--- config.mk ---
export PLATFORM = asap7
export DESIGN_NAME = styler_scan_sequencer_flat
export DESIGN_NICKNAME = d
export VERILOG_FILES = /design/src/rtl/styler_scan_sequencer_if.sv /design/src/rtl/styler_scan_sequencer.sv /design/src/flat_wrapper.sv
export SDC_FILE = /design/constraint.sdc
export NUM_CORES = 1
export LEC_CHECK = 0
export BUFFER_PORTS_ARGS = -buffer_cell BUFx2_ASAP7_75t_R
export CAP_MARGIN = 30
export CORE_UTILIZATION = 35
export CORNER = WC
export DETAILED_ROUTE_END_ITERATION = 7
export PLACE_DENSITY = 0.6
export SYNTH_ARGS = -nofsm -noshare
export SYNTH_HDL_FRONTEND = slang
export SYNTH_SLANG_ARGS = --single-unit
--- constraint.sdc ---
# times in ps, capacitances in fF
create_clock -name clk -period 610 [get_ports clk]
set_clock_uncertainty 20 [all_clocks]
set_input_delay 152.5 -clock clk [delete_from_list [all_inputs] [get_ports clk]]
set_output_delay 152.5 -clock clk [all_outputs]
set_load 5 [all_outputs]
--- src/rtl/styler_scan_sequencer_if.sv ---
// -----------------------------------------------------------------------------
// styler_scan_sequencer_if
//
// Bus bundle between the scan sequencer and its two neighbours:
//   * fetch port : req_valid/req_ready handshake carrying the cell address
//                  (req_col, req_row). The answer comes back later as a
//                  single-cycle rsp_valid pulse with rsp_bitmap/rsp_attr.
//   * styler port: cell_valid/cell_ready handshake carrying the scanline,
//                  glyph bitmap row, attribute word and cursor flag of the
//                  cell currently on offer.
//
// Modports:
//   master - the sequencer (drives requests and styler inputs)
//   slave  - the environment (fetch memory plus the downstream styler)
// -----------------------------------------------------------------------------
interface styler_scan_sequencer_if;

  // Fetch request / response
  logic        req_valid;
  logic        req_ready;
  logic [6:0]  req_col;
  logic [4:0]  req_row;
  logic        rsp_valid;
  logic [15:0] rsp_bitmap;
  logic [24:0] rsp_attr;

  // Styler presentation
  logic        cell_valid;
  logic        cell_ready;
  logic [3:0]  sty_scanline;
  logic [15:0] sty_bitmap;
  logic [24:0] sty_attr;
  logic        cursor_hit;

  modport master (
    output req_valid,
    output req_col,
    output req_row,
    input  req_ready,
    input  rsp_valid,
    input  rsp_bitmap,
    input  rsp_attr,
    output cell_valid,
    output sty_scanline,
    output sty_bitmap,
    output sty_attr,
    output cursor_hit,
    input  cell_ready
  );

  modport slave (
    input  req_valid,
    input  req_col,
    input  req_row,
    output req_ready,
    output rsp_valid,
    output rsp_bitmap,
    output rsp_attr,
    input  cell_valid,
    input  sty_scanline,
    input  sty_bitmap,
    input  sty_attr,
    input  cursor_hit,
    output cell_ready
  );

endinterface

--- src/rtl/styler_scan_sequencer.sv ---
// -----------------------------------------------------------------------------
// styler_scan_sequencer
//
// Walks a text frame one character cell at a time, column fastest, then
// scanline, then row. For every (col, scan, row) step it fetches the glyph
// bitmap row and attribute word of cell (col, row), then offers them to the
// character styler together with the scanline number and a cursor flag.
// It also derives the faint and blink phase clocks from frame counts; both
// phases change only at frame boundaries.
//
// Parameters:
//   COLS         text columns per row        (2..128)
//   ROWS         text rows per frame         (2..32)
//   SCANLINES    scanlines per cell          (2..16)
//   BLINK_FRAMES frames per blink_phase flip (1..255)
//
// Ports:
//   clk          clock
//   rst_n        synchronous active-low reset
//   start        begin a frame (only looked at while idle)
//   continuous   chain straight into the next frame at frame end
//   bus          fetch + styler handshakes (styler_scan_sequencer_if.master)
//   cursor_col   cursor column
//   cursor_row   cursor row
//   faint_phase  toggles once per frame
//   blink_phase  toggles once every BLINK_FRAMES frames
//   busy         frame in progress
//   frame_done   one-cycle pulse after the last cell of a frame is consumed
//
// Build option:
//   STYLER_SEQ_CURSOR_EN  when defined, cursor_hit flags the cell at
//                         (cursor_col, cursor_row) on every scanline; when
//                         undefined the compare is absent, cursor_hit stays 0
//                         and the cursor inputs are unused.
// -----------------------------------------------------------------------------
module styler_scan_sequencer #(
  parameter int COLS         = 80,
  parameter int ROWS         = 25,
  parameter int SCANLINES    = 16,
  parameter int BLINK_FRAMES = 16
) (
  input  logic       clk,
  input  logic       rst_n,
  input  logic       start,
  input  logic       continuous,
  styler_scan_sequencer_if.master bus,
  input  logic [6:0] cursor_col,
  input  logic [4:0] cursor_row,
  output logic       faint_phase,
  output logic       blink_phase,
  output logic       busy,
  output logic       frame_done
);

  localparam logic [6:0] COL_LAST   = 7'(COLS - 1);
  localparam logic [3:0] SCAN_LAST  = 4'(SCANLINES - 1);
  localparam logic [4:0] ROW_LAST   = 5'(ROWS - 1);
  localparam logic [7:0] BLINK_LAST = 8'(BLINK_FRAMES - 1);

  typedef enum logic [1:0] {
    ST_IDLE,
    ST_FETCH,
    ST_WAIT,
    ST_PRESENT
  } state_t;

  state_t      state;

  // Frame position of the cell currently being fetched / presented.
  logic [6:0]  col;
  logic [3:0]  scan;
  logic [4:0]  row;

  // Frames seen since the last blink_phase flip.
  logic [7:0]  blink_cnt;

  // Registered outputs.
  logic        req_valid_q;
  logic        cell_valid_q;
  logic [3:0]  sty_scanline_q;
  logic [15:0] sty_bitmap_q;
  logic [24:0] sty_attr_q;
  logic        cursor_hit_q;
  logic        faint_q;
  logic        blink_q;
  logic        busy_q;
  logic        frame_done_q;

  // Next-position decode.
  logic        col_wrap;
  logic        scan_wrap;
  logic        last_cell;
  logic [6:0]  col_nxt;
  logic [3:0]  scan_nxt;
  logic [4:0]  row_nxt;
  logic        cursor_match;

  // NOTE: every signal driven here gets a default before any branch, so no
  // path through the block can leave it unassigned and infer a latch.
  always_comb begin
    col_wrap  = 1'b0;
    scan_wrap = 1'b0;
    last_cell = 1'b0;
    col_nxt   = col;
    scan_nxt  = scan;
    row_nxt   = row;

    col_wrap  = (col == COL_LAST);
    scan_wrap = (scan == SCAN_LAST);
    last_cell = col_wrap && scan_wrap && (row == ROW_LAST);

    if (col_wrap) begin
      col_nxt = '0;
      if (scan_wrap) begin
        scan_nxt = '0;
        // Row overflow only happens on the last cell, which clears the
        // counters on its own path, so no wrap is needed here.
        row_nxt  = row + 5'd1;
      end else begin
        scan_nxt = scan + 4'd1;
      end
    end else begin
      col_nxt = col + 7'd1;
    end
  end

`ifdef STYLER_SEQ_CURSOR_EN
  always_comb begin
    cursor_match = (col == cursor_col) && (row == cursor_row);
  end
`else
  always_comb begin
    cursor_match = 1'b0;
  end

  // Cursor position is irrelevant in this build; fold it into a sink so the
  // inputs stay on the port list without dangling.
  logic unused_cursor;
  assign unused_cursor = ^{cursor_col, cursor_row};
`endif

  // NOTE: all state below is updated with non-blocking assignments so every
  // register samples the pre-edge values of its neighbours, independent of
  // statement order in the block.
  always_ff @(posedge clk) begin
    if (!rst_n) begin
      state          <= ST_IDLE;
      col            <= '0;
      scan           <= '0;
      row            <= '0;
      blink_cnt      <= '0;
      req_valid_q    <= 1'b0;
      cell_valid_q   <= 1'b0;
      // NOTE: the styler datapath registers are reset as well, not only the
      // control bits, because every output must read zero after reset.
      sty_scanline_q <= '0;
      sty_bitmap_q   <= '0;
      sty_attr_q     <= '0;
      cursor_hit_q   <= 1'b0;
      faint_q        <= 1'b0;
      blink_q        <= 1'b0;
      busy_q         <= 1'b0;
      frame_done_q   <= 1'b0;
    end else begin
      frame_done_q <= 1'b0;

      unique case (state)
        ST_IDLE: begin
          if (start) begin
            col         <= '0;
            scan        <= '0;
            row         <= '0;
            req_valid_q <= 1'b1;
            busy_q      <= 1'b1;
            state       <= ST_FETCH;
          end
        end

        ST_FETCH: begin
          // Address (col,row) is held by the counters until accepted.
          if (req_valid_q && bus.req_ready) begin
            req_valid_q <= 1'b0;
            state       <= ST_WAIT;
          end
        end

        ST_WAIT: begin
          // Only a response arriving here is taken; a pulse coincident with
          // the request handshake is seen while still in ST_FETCH and dropped.
          if (bus.rsp_valid) begin
            sty_bitmap_q   <= bus.rsp_bitmap;
            sty_attr_q     <= bus.rsp_attr;
            sty_scanline_q <= scan;
            cursor_hit_q   <= cursor_match;
            cell_valid_q   <= 1'b1;
            state          <= ST_PRESENT;
          end
        end

        ST_PRESENT: begin
          if (cell_valid_q && bus.cell_ready) begin
            cell_valid_q <= 1'b0;
            if (last_cell) begin
              frame_done_q <= 1'b1;
              faint_q      <= ~faint_q;
              if (blink_cnt == BLINK_LAST) begin
                blink_cnt <= '0;
                blink_q   <= ~blink_q;
              end else begin
                blink_cnt <= blink_cnt + 8'd1;
              end
              col  <= '0;
              scan <= '0;
              row  <= '0;
              if (continuous) begin
                req_valid_q <= 1'b1;
                state       <= ST_FETCH;
              end else begin
                busy_q <= 1'b0;
                state  <= ST_IDLE;
              end
            end else begin
              col         <= col_nxt;
              scan        <= scan_nxt;
              row         <= row_nxt;
              req_valid_q <= 1'b1;
              state       <= ST_FETCH;
            end
          end
        end

        default: state <= ST_IDLE;
      endcase
    end
  end

  assign bus.req_valid    = req_valid_q;
  assign bus.req_col      = col;
  assign bus.req_row      = row;
  assign bus.cell_valid   = cell_valid_q;
  assign bus.sty_scanline = sty_scanline_q;
  assign bus.sty_bitmap   = sty_bitmap_q;
  assign bus.sty_attr     = sty_attr_q;
  assign bus.cursor_hit   = cursor_hit_q;

  assign faint_phase = faint_q;
  assign blink_phase = blink_q;
  assign busy        = busy_q;
  assign frame_done  = frame_done_q;

endmodule

--- src/flat_wrapper.sv ---
// flat-port wrapper written by rule: the top's interface ports become plain ports
module styler_scan_sequencer_flat 
#(
  parameter int COLS         = 80,
  parameter int ROWS         = 25,
  parameter int SCANLINES    = 16,
  parameter int BLINK_FRAMES = 16
)
  (clk, rst_n, start, continuous, cursor_col, cursor_row, faint_phase, blink_phase, busy, frame_done, bus_req_valid, bus_req_col, bus_req_row, bus_req_ready, bus_rsp_valid, bus_rsp_bitmap, bus_rsp_attr, bus_cell_valid, bus_sty_scanline, bus_sty_bitmap, bus_sty_attr, bus_cursor_hit, bus_cell_ready);
  styler_scan_sequencer_if bus_i ();
  input  logic clk;
  input  logic rst_n;
  input  logic start;
  input  logic continuous;
  input  logic [6:0] cursor_col;
  input  logic [4:0] cursor_row;
  output logic faint_phase;
  output logic blink_phase;
  output logic busy;
  output logic frame_done;
  output wire logic [$bits(bus_i.req_valid)-1:0] bus_req_valid;
  output wire logic [$bits(bus_i.req_col)-1:0] bus_req_col;
  output wire logic [$bits(bus_i.req_row)-1:0] bus_req_row;
  input wire logic [$bits(bus_i.req_ready)-1:0] bus_req_ready;
  input wire logic [$bits(bus_i.rsp_valid)-1:0] bus_rsp_valid;
  input wire logic [$bits(bus_i.rsp_bitmap)-1:0] bus_rsp_bitmap;
  input wire logic [$bits(bus_i.rsp_attr)-1:0] bus_rsp_attr;
  output wire logic [$bits(bus_i.cell_valid)-1:0] bus_cell_valid;
  output wire logic [$bits(bus_i.sty_scanline)-1:0] bus_sty_scanline;
  output wire logic [$bits(bus_i.sty_bitmap)-1:0] bus_sty_bitmap;
  output wire logic [$bits(bus_i.sty_attr)-1:0] bus_sty_attr;
  output wire logic [$bits(bus_i.cursor_hit)-1:0] bus_cursor_hit;
  input wire logic [$bits(bus_i.cell_ready)-1:0] bus_cell_ready;
  assign bus_req_valid = bus_i.req_valid;
  assign bus_req_col = bus_i.req_col;
  assign bus_req_row = bus_i.req_row;
  assign bus_i.req_ready = bus_req_ready;
  assign bus_i.rsp_valid = bus_rsp_valid;
  assign bus_i.rsp_bitmap = bus_rsp_bitmap;
  assign bus_i.rsp_attr = bus_rsp_attr;
  assign bus_cell_valid = bus_i.cell_valid;
  assign bus_sty_scanline = bus_i.sty_scanline;
  assign bus_sty_bitmap = bus_i.sty_bitmap;
  assign bus_sty_attr = bus_i.sty_attr;
  assign bus_cursor_hit = bus_i.cursor_hit;
  assign bus_i.cell_ready = bus_cell_ready;
  styler_scan_sequencer #(.COLS(COLS), .ROWS(ROWS), .SCANLINES(SCANLINES), .BLINK_FRAMES(BLINK_FRAMES)) u_core (.clk(clk), .rst_n(rst_n), .start(start), .continuous(continuous), .bus(bus_i), .cursor_col(cursor_col), .cursor_row(cursor_row), .faint_phase(faint_phase), .blink_phase(blink_phase), .busy(busy), .frame_done(frame_done));
endmodule
==> flow_summary.ini, run 1 <==
[synth]
ys_types = 31
synth_nets = 507
syn_avg_cell_area_um2 = 0.121
ys_warn_count = 1
synth.most_common_cell = DFFHQNx1
netlist_instances = 447
yosys.area.top_type = DFFHQNx1
ys_top_cells_by_count = DFFHQNx1 (77), INVx1 (74), BUFx2 (71), NAND2x1 (53), OA211x2 (51)
async_flop_share = 0
syn-cell-area_um2 = 53.9
synthTopCellsByArea = DFFHQNx1 (42%), OA211x2 (11%), BUFx2 (9.6%)
seq_area_frac_synth = 0.416
ys_ff_latch = 77
synth_top_area_frac = 0.416
synth_ff_type = DFFHQNx1

[detailed_routing]
via_per_inst = 6.25
first_iter_violations = 117
dr_wl_m3_um = 444
first_pass_iters = 4
vias = 3734
m2Wirelength_um = 458
wl_m4_um = 106
routed_wl_um = 1060
antenna_left = 0
wire_per_inst_um = 1.77
drc = 0

[sta]
max_slew_margin = 0.185
drv_slew = 0
fmax_mhz = 1870
timing.final.hold_violations = 0
worst_pin_slew_ps = 261
setup_violations = 0
finalSetupTns_ps = 0
rsz0062_at_grt = no
post-route-period-util = 0.877
layout_min_cycle_time_ps = 535

[die]
die_y_um = 14.4
die_x_um = 14.4
row_count = 45
start_util = 0.359
die_area_um2 = 208
fp.coreArea_um2 = 150
io_pins = 124

[pwr]
peakVddDrop_mv = 1.06
power_density_nw_per_um2 = 3930
p_leak_nw = 881

[critical_path]
start_kind = flop
worst_ep_required_time_ps = 660
crit_fanout = 9
end_kind = flop
crit_type = flop to flop
cp_data_arrival_time_ps = 585

[global_route]
first_global_vias = 3531
track_usage = 0.0627
gr-usage-m4 = 0.0297
grt_pass1_wl_um = 1690
gr-usage-m3 = 0.104
top_usage_layer = M2
grt_util_m2 = 0.149
grt_max_degree = 92
grt_remaining_overflow = 0

[final_layout]
drive_gt1_frac = 0.440
utilization = 0.414
antenna_cells = 0
nNetsFinal = 562
finish.instance_area_um2 = 62.2
syn2layout_area_growth_pct = 15.2

[hold_path]
hp-class = flop to flop

[place]
place.gp.congestion = 0.532
placed_area_um2 = 59.7
io_buffers = 110
hpwl_um = 763

[clock_tree]
htree_num_levels = 3
cts_root_buf = BUFx4
numCtsBuffers = 9
cts.repair.resized = 0
cts.sinks = 77
post_cts.repair.setup_buffers = 0
insertion_delay_ps = 94
cts_hold_buf = 0
ctsLongestPathBuffers = 2
cts_tree = built
path_clk_slew_ps = 39

[run_status]
status = finished, final reports clean

[run]
max_cap_violations = 0
[metal layers]
layer	share of wire	up-vias
M1	-	1526
M2	0.43	1948
M3	0.42	195
M4	0.10	65
M5	0.046	0
M6	0	0
M7	0	-
[flip-flops by register name (all words and copies together) (netlist names), 2 cells and up]
register                 count
u_core.state                 2
u_core.scan                  4
u_core.bus.sty_attr         25
u_core.blink_cnt             8
u_core.bus.sty_scanline      4
u_core.bus.req_col           7
u_core.bus.req_row           5
u_core.bus.sty_bitmap       16
[power breakdown]
group	switching [mW]	internal, mW
logic	0.0140	0.0111
registers	0.00159	0.121
clock network	0.0449	0.0509
total	0.0605	0.183
[worst max-delay path, cell delays in order (launching register included)]
cell and delay [ps]:
DFFHQNx1 100, OR4x2 95, OR4x1 102, OR4x1 106, OR3x1 63, AOI211x1 24
[area by class of cell]
type / instances / area (um^2)
clock buffers: 12 / 1.87
clock inverters: 4 / 0.598
fillers: 775 / 88.1
inverters: 76 / 3.35
multi-input cells: 220 / 22.6
flip-flops and latches: 77 / 22.5
well taps: 90 / 2.62
tie cells: 1 / 0.0437
repair buffers: 117 / 8.60
[path summary, 6_finish.rpt]
kind	start	endpoint	slack [ps]	cells past startpoint
max reg2reg	u_core.bus.req_col[3]	u_core.blink_cnt[6]	75	5
min	u_core.busy	u_core.busy	74	3
min reg2reg	u_core.busy	u_core.busy	74	3
max	u_core.bus.req_col[3]	u_core.blink_cnt[6]	75	5
[logic make-up (layout without fill, tap and decap cells)]
logic type | count (synthesis) | after routing | synth area share
buffers and inverters | 149 | 209 | 0.164
AND/OR/NAND/NOR | 123 | 123 | 0.209
AO/OA/AOI/OAI | 92 | 92 | 0.195
flip-flops | 77 | 77 | 0.416
XOR/XNOR | 5 | 5 | 0.0149
other | 1 | 1 | 0.000811
[stage by stage]
stage | worst slack, ps | hold WS [ps] | instances | total power, mW
floorplan | 123 | 66.7 | 447 | 0.147
global placement | 87.0 | 70.2 | 581 | 0.153
detailed placement | 82.8 | 71.8 | 581 | 0.154
CTS | 74.4 | 72.9 | 597 | 0.247
global route | 59.0 | 71.1 | 597 | 0.252
finish | 75.0 | 74.0 | 597 | 0.244
[layout by cell type, fill, tap and decap left out, types with 6 or more instances in the layout]
cell type / count
BUFx2: 117
DFFHQNx1: 77
INVx1: 74
NAND2x1: 53
OA211x2: 51
AND3x1: 14
OR3x1: 13
AND2x2: 12
OA21x2: 12
NOR2x1: 10
AO21x1: 10
BUFx4: 9
OAI21x1: 8
OR4x1: 6
Note: power is estimated with default switching activity, not from simulation.
==> run 2, diff against run 1 <==
Clock period 610 ps to 660 ps, I/O delays scaled along.
==> flow_summary.ini, run 2 (same netlist as run 1, synthesis figures left out) <==
[detailed_routing]
antenna_left = 0
dr_wl_m3_um = 436
first_iter_violations = 122
routed_wl_um = 1050
drc = 0
wire_per_inst_um = 1.77
m2Wirelength_um = 474
wl_m4_um = 92
first_pass_iters = 3
via_per_inst = 6.23
vias = 3699

[die]
io_pins = 124
fp.coreArea_um2 = 150
die_area_um2 = 208
die_y_um = 14.4
row_count = 45
die_x_um = 14.4
start_util = 0.359

[pwr]
p_leak_nw = 890
peakVddDrop_mv = 1.10
power_density_nw_per_um2 = 3860
p_total_mw = 0.240

[sta]
timing.final.hold_violations = 0
worst_pin_slew_ps = 248
setup_violations = 0
rsz0062_at_grt = no
layout_min_cycle_time_ps = 538
fmax_mhz = 1860
post-route-period-util = 0.815
max_slew_margin = 0.225
finalSetupTns_ps = 0
drv_slew = 0

[final_layout]
layout_commonest_cell = BUFx2
antenna_cells = 0
syn2layout_area_growth_pct = 15.4
largest_reg_flops = 25
final_cell_mix = BUFx2 (112), DFFHQNx1 (77), INVx1 (74), NAND2x1 (53), OA211x2 (51)
drive_gt1_frac = 0.437
nNetsFinal = 559

[clock_tree]
insertion_delay_ps = 94
cts.sinks = 77
numCtsBuffers = 9
post_cts.repair.setup_buffers = 0
htree_num_levels = 3
cts.repair.resized = 0
path_clk_slew_ps = 39
ctsLongestPathBuffers = 2
cts_root_buf = BUFx4
cts_tree = built
cts_hold_buf = 0

[global_route]
grt_remaining_overflow = 0
grt_pass1_wl_um = 1680
grt_max_degree = 92
track_usage = 0.0624
first_global_vias = 3501

[critical_path]
end_kind = flop
crit_type = flop to flop
crit_fanout = 9
reg2reg_depth = 5
cp_data_arrival_time_ps = 588
reg2reg_from = u_core.bus.req_col[3]
crit_start = u_core.bus.req_col[3]
worst_ep_required_time_ps = 710
start_kind = flop

[run_status]
status = finished, final reports clean

[hold_path]
hold_start = u_core.scan[3]
whs_path_depth = 1
hp-class = flop to flop

[place]
io_buffers = 110
hpwl_um = 756
place.gp.congestion = 0.530

[run]
max_cap_violations = 0
-- run 2: power breakdown --
part,leakage (nW),internal [mW],switching (mW)
clock,53.7,0.0620,0.0414
combinational,642,0.0100,0.0123
sequential,195,0.112,0.00220
total,890,0.184,0.0559
-- run 2: worst max-delay path: stages (launching register included) --
cell and delay (ps):
DFFHQNx1 100, OR4x2 95, OR4x1 103, OR4x1 106, OR3x1 63, AOI211x1 24
-- run 2: path summary, 6_finish.rpt --
check                           slack (ps)                  end
worst max-delay path                   122  u_core.blink_cnt[6]
worst min-delay path                    73       u_core.scan[3]
worst max register to register         122  u_core.blink_cnt[6]
worst min register to register          73       u_core.scan[3]
-- run 2: final cells by class --
cell class | instances | area (um^2)
clock buffers | 13 | 2.43
clock inverters | 3 | 0.292
fillers | 760 | 88.0
inverters | 76 | 3.35
multi-input cells | 220 | 22.6
flip-flops and latches | 77 | 22.5
well taps | 90 | 2.62
tie cells | 1 | 0.0437
repair buffers | 114 | 8.40
-- run 2: routing by layer --
layer,GRT usage,up-vias,share of wire
M1,-,1520,-
M6,0,0,0
M4,0.0256,63,0.087
M5,0.0268,0,0.047
M2,0.151,1916,0.45
M7,0,-,0
M3,0.105,200,0.41
-- run 2: per-stage QoR --
stage / utilization / worst slack, ps / hold WS, ps / area, um^2 / cells
global route: 0.414 / 114 / 77.8 / 62.2 / 594
detailed placement: 0.396 / 114 / 72.5 / 59.5 / 578
finish: 0.414 / 122 / 72.9 / 62.2 / 594
floorplan: - / 173 / 66.7 / 53.9 / 447
CTS: 0.414 / 126 / 72.8 / 62.2 / 594
global placement: 0.396 / 121 / 70.0 / 59.5 / 578
==> run 3, diff against run 2 <==
Settings changed: PLACE_DENSITY 0.6 to 0.62.
Clock period 660 ps to 450 ps, I/O delays scaled along.
==> flow_summary.ini, run 3 (same netlist as run 1, synthesis figures left out) <==
[run_status]
status = complete, but fails checks
violations = setup timing

[die]
die_y_um = 14.4
die_area_um2 = 208
fp.coreArea_um2 = 150
row_count = 45
start_util = 0.359
die_x_um = 14.4
io_pins = 124

[detailed_routing]
via_per_inst = 6.12
vias = 3894
wire_per_inst_um = 1.70
dr_wl_m3_um = 469
antenna_left = 0
wl_m4_um = 104
drc = 0
dr.max_layer_used = M5
routed_wl_um = 1080
first_pass_iters = 3
first_iter_violations = 106
m2Wirelength_um = 467

[global_route]
first_global_vias = 3636
grt_max_degree = 50
grt_remaining_overflow = 0
track_usage = 0.0644
grt_pass1_wl_um = 1740

[pwr]
p_total_mw = 0.322
p_leak_nw = 952
peakVddDrop_mv = 1.29
power_density_nw_per_um2 = 4950

[critical_path]
crit_fanout = 4
crit_type = flop to flop
end_kind = flop
start_kind = flop
worst_ep_required_time_ps = 505
cp_data_arrival_time_ps = 522

[sta]
rsz0062_at_grt = yes
setup_violations = 11
fmax_mhz = 2140
worst_pin_slew_ps = 152
post-route-period-util = 1.04
drv_slew = 0
timing.final.hold_violations = 0
setup_ws_ps = -17.2
layout_min_cycle_time_ps = 467
hold_ws_ps = 44.8
max_slew_margin = 0.526

[place]
hpwl_um = 791
io_buffers = 110
place.gp.congestion = 0.550
place_inst = 612

[clock_tree]
numCtsBuffers = 9
insertion_delay_ps = 93
ctsLongestPathBuffers = 2
cts_root_buf = BUFx4
htree_num_levels = 3
cts_tree = built
cts.sinks = 77
path_clk_slew_ps = 37
cts_hold_buf = 0

[hold_path]
hp-class = input pin to flop

[run]
max_cap_violations = 0

[final_layout]
largest_reg_flops = 25
fillerInstances = 781
final_cell_mix = BUFx2 (140), DFFHQNx1 (77), INVx1 (72), NAND2x1 (53), OA211x2 (51)
utilization = 0.433
syn2layout_area_growth_pct = 20.5
drive_gt1_frac = 0.485
stdcell_count = 636
antenna_cells = 0
nNetsFinal = 601
layout_commonest_cell = BUFx2
run 3: routing by layer:
layer  up-vias  GRT usage
M2        2008      0.154
M4          58     0.0269
M7           -          0
M5           0     0.0237
M1        1604          -
M6           0          0
M3         224      0.112
run 3: where the power goes:
group | switching [mW] | total [mW] | internal [mW]
registers | 0.00218 | 0.166 | 0.164
clock network | 0.0573 | 0.119 | 0.0619
logic | 0.0194 | 0.0363 | 0.0161
total | 0.0789 | 0.322 | 0.242
run 3: cell type report:
type	count	area, um^2	share of cell area
clock buffers	13	1.79	0.0276
clock inverters	3	0.262	0.00404
inverters	76	3.38	0.0521
multi-input cells	220	22.6	0.348
flip-flops and latches	77	22.5	0.346
well taps	90	2.62	0.0404
tie cells	1	0.0437	0.000673
repair buffers	156	11.8	0.181
run 3: stage by stage:
stage                     TNS (ps)  setup slack (ps)  cell area (um^2)
after global placement        -105             -20.4              62.1
after detailed placement      -142             -22.5              62.1
after CTS                     -156             -23.4              64.5
after global routing          -229             -27.8              65.0
final                        -88.8             -17.2              65.0
after floorplan               -161             -29.2              54.0
run 3: repair_timing:
| item | in CTS | in global routing |
|---|---|---|
| setup buffers | 4 | 4 |
| pin swaps | 16 | 10 |
| resized for setup | 6 | 10 |
| endpoints found under the setup margin | 14 | 41 |
| gates cloned | 0 | 0 |
run 3: final timing paths:
kind	startpoint	end	cells after the start	slack [ps]
min reg2reg	u_core.blink_cnt[6]	u_core.blink_cnt[6]	1	72
max	u_core.bus.req_col[1]	u_core.blink_cnt[1]	6	-17
max reg2reg	u_core.bus.req_col[1]	u_core.blink_cnt[1]	6	-17
min	bus_rsp_attr[12]	u_core.bus.sty_attr[12]	2	45
run 3: worst max-delay path: stages, from the launching register on:
cell and delay (ps):
DFFHQNx1 86, OR4x2 82, OR4x1 72, BUFx3 39
OR4x2 69, XOR2x2 51, AND2x2 27
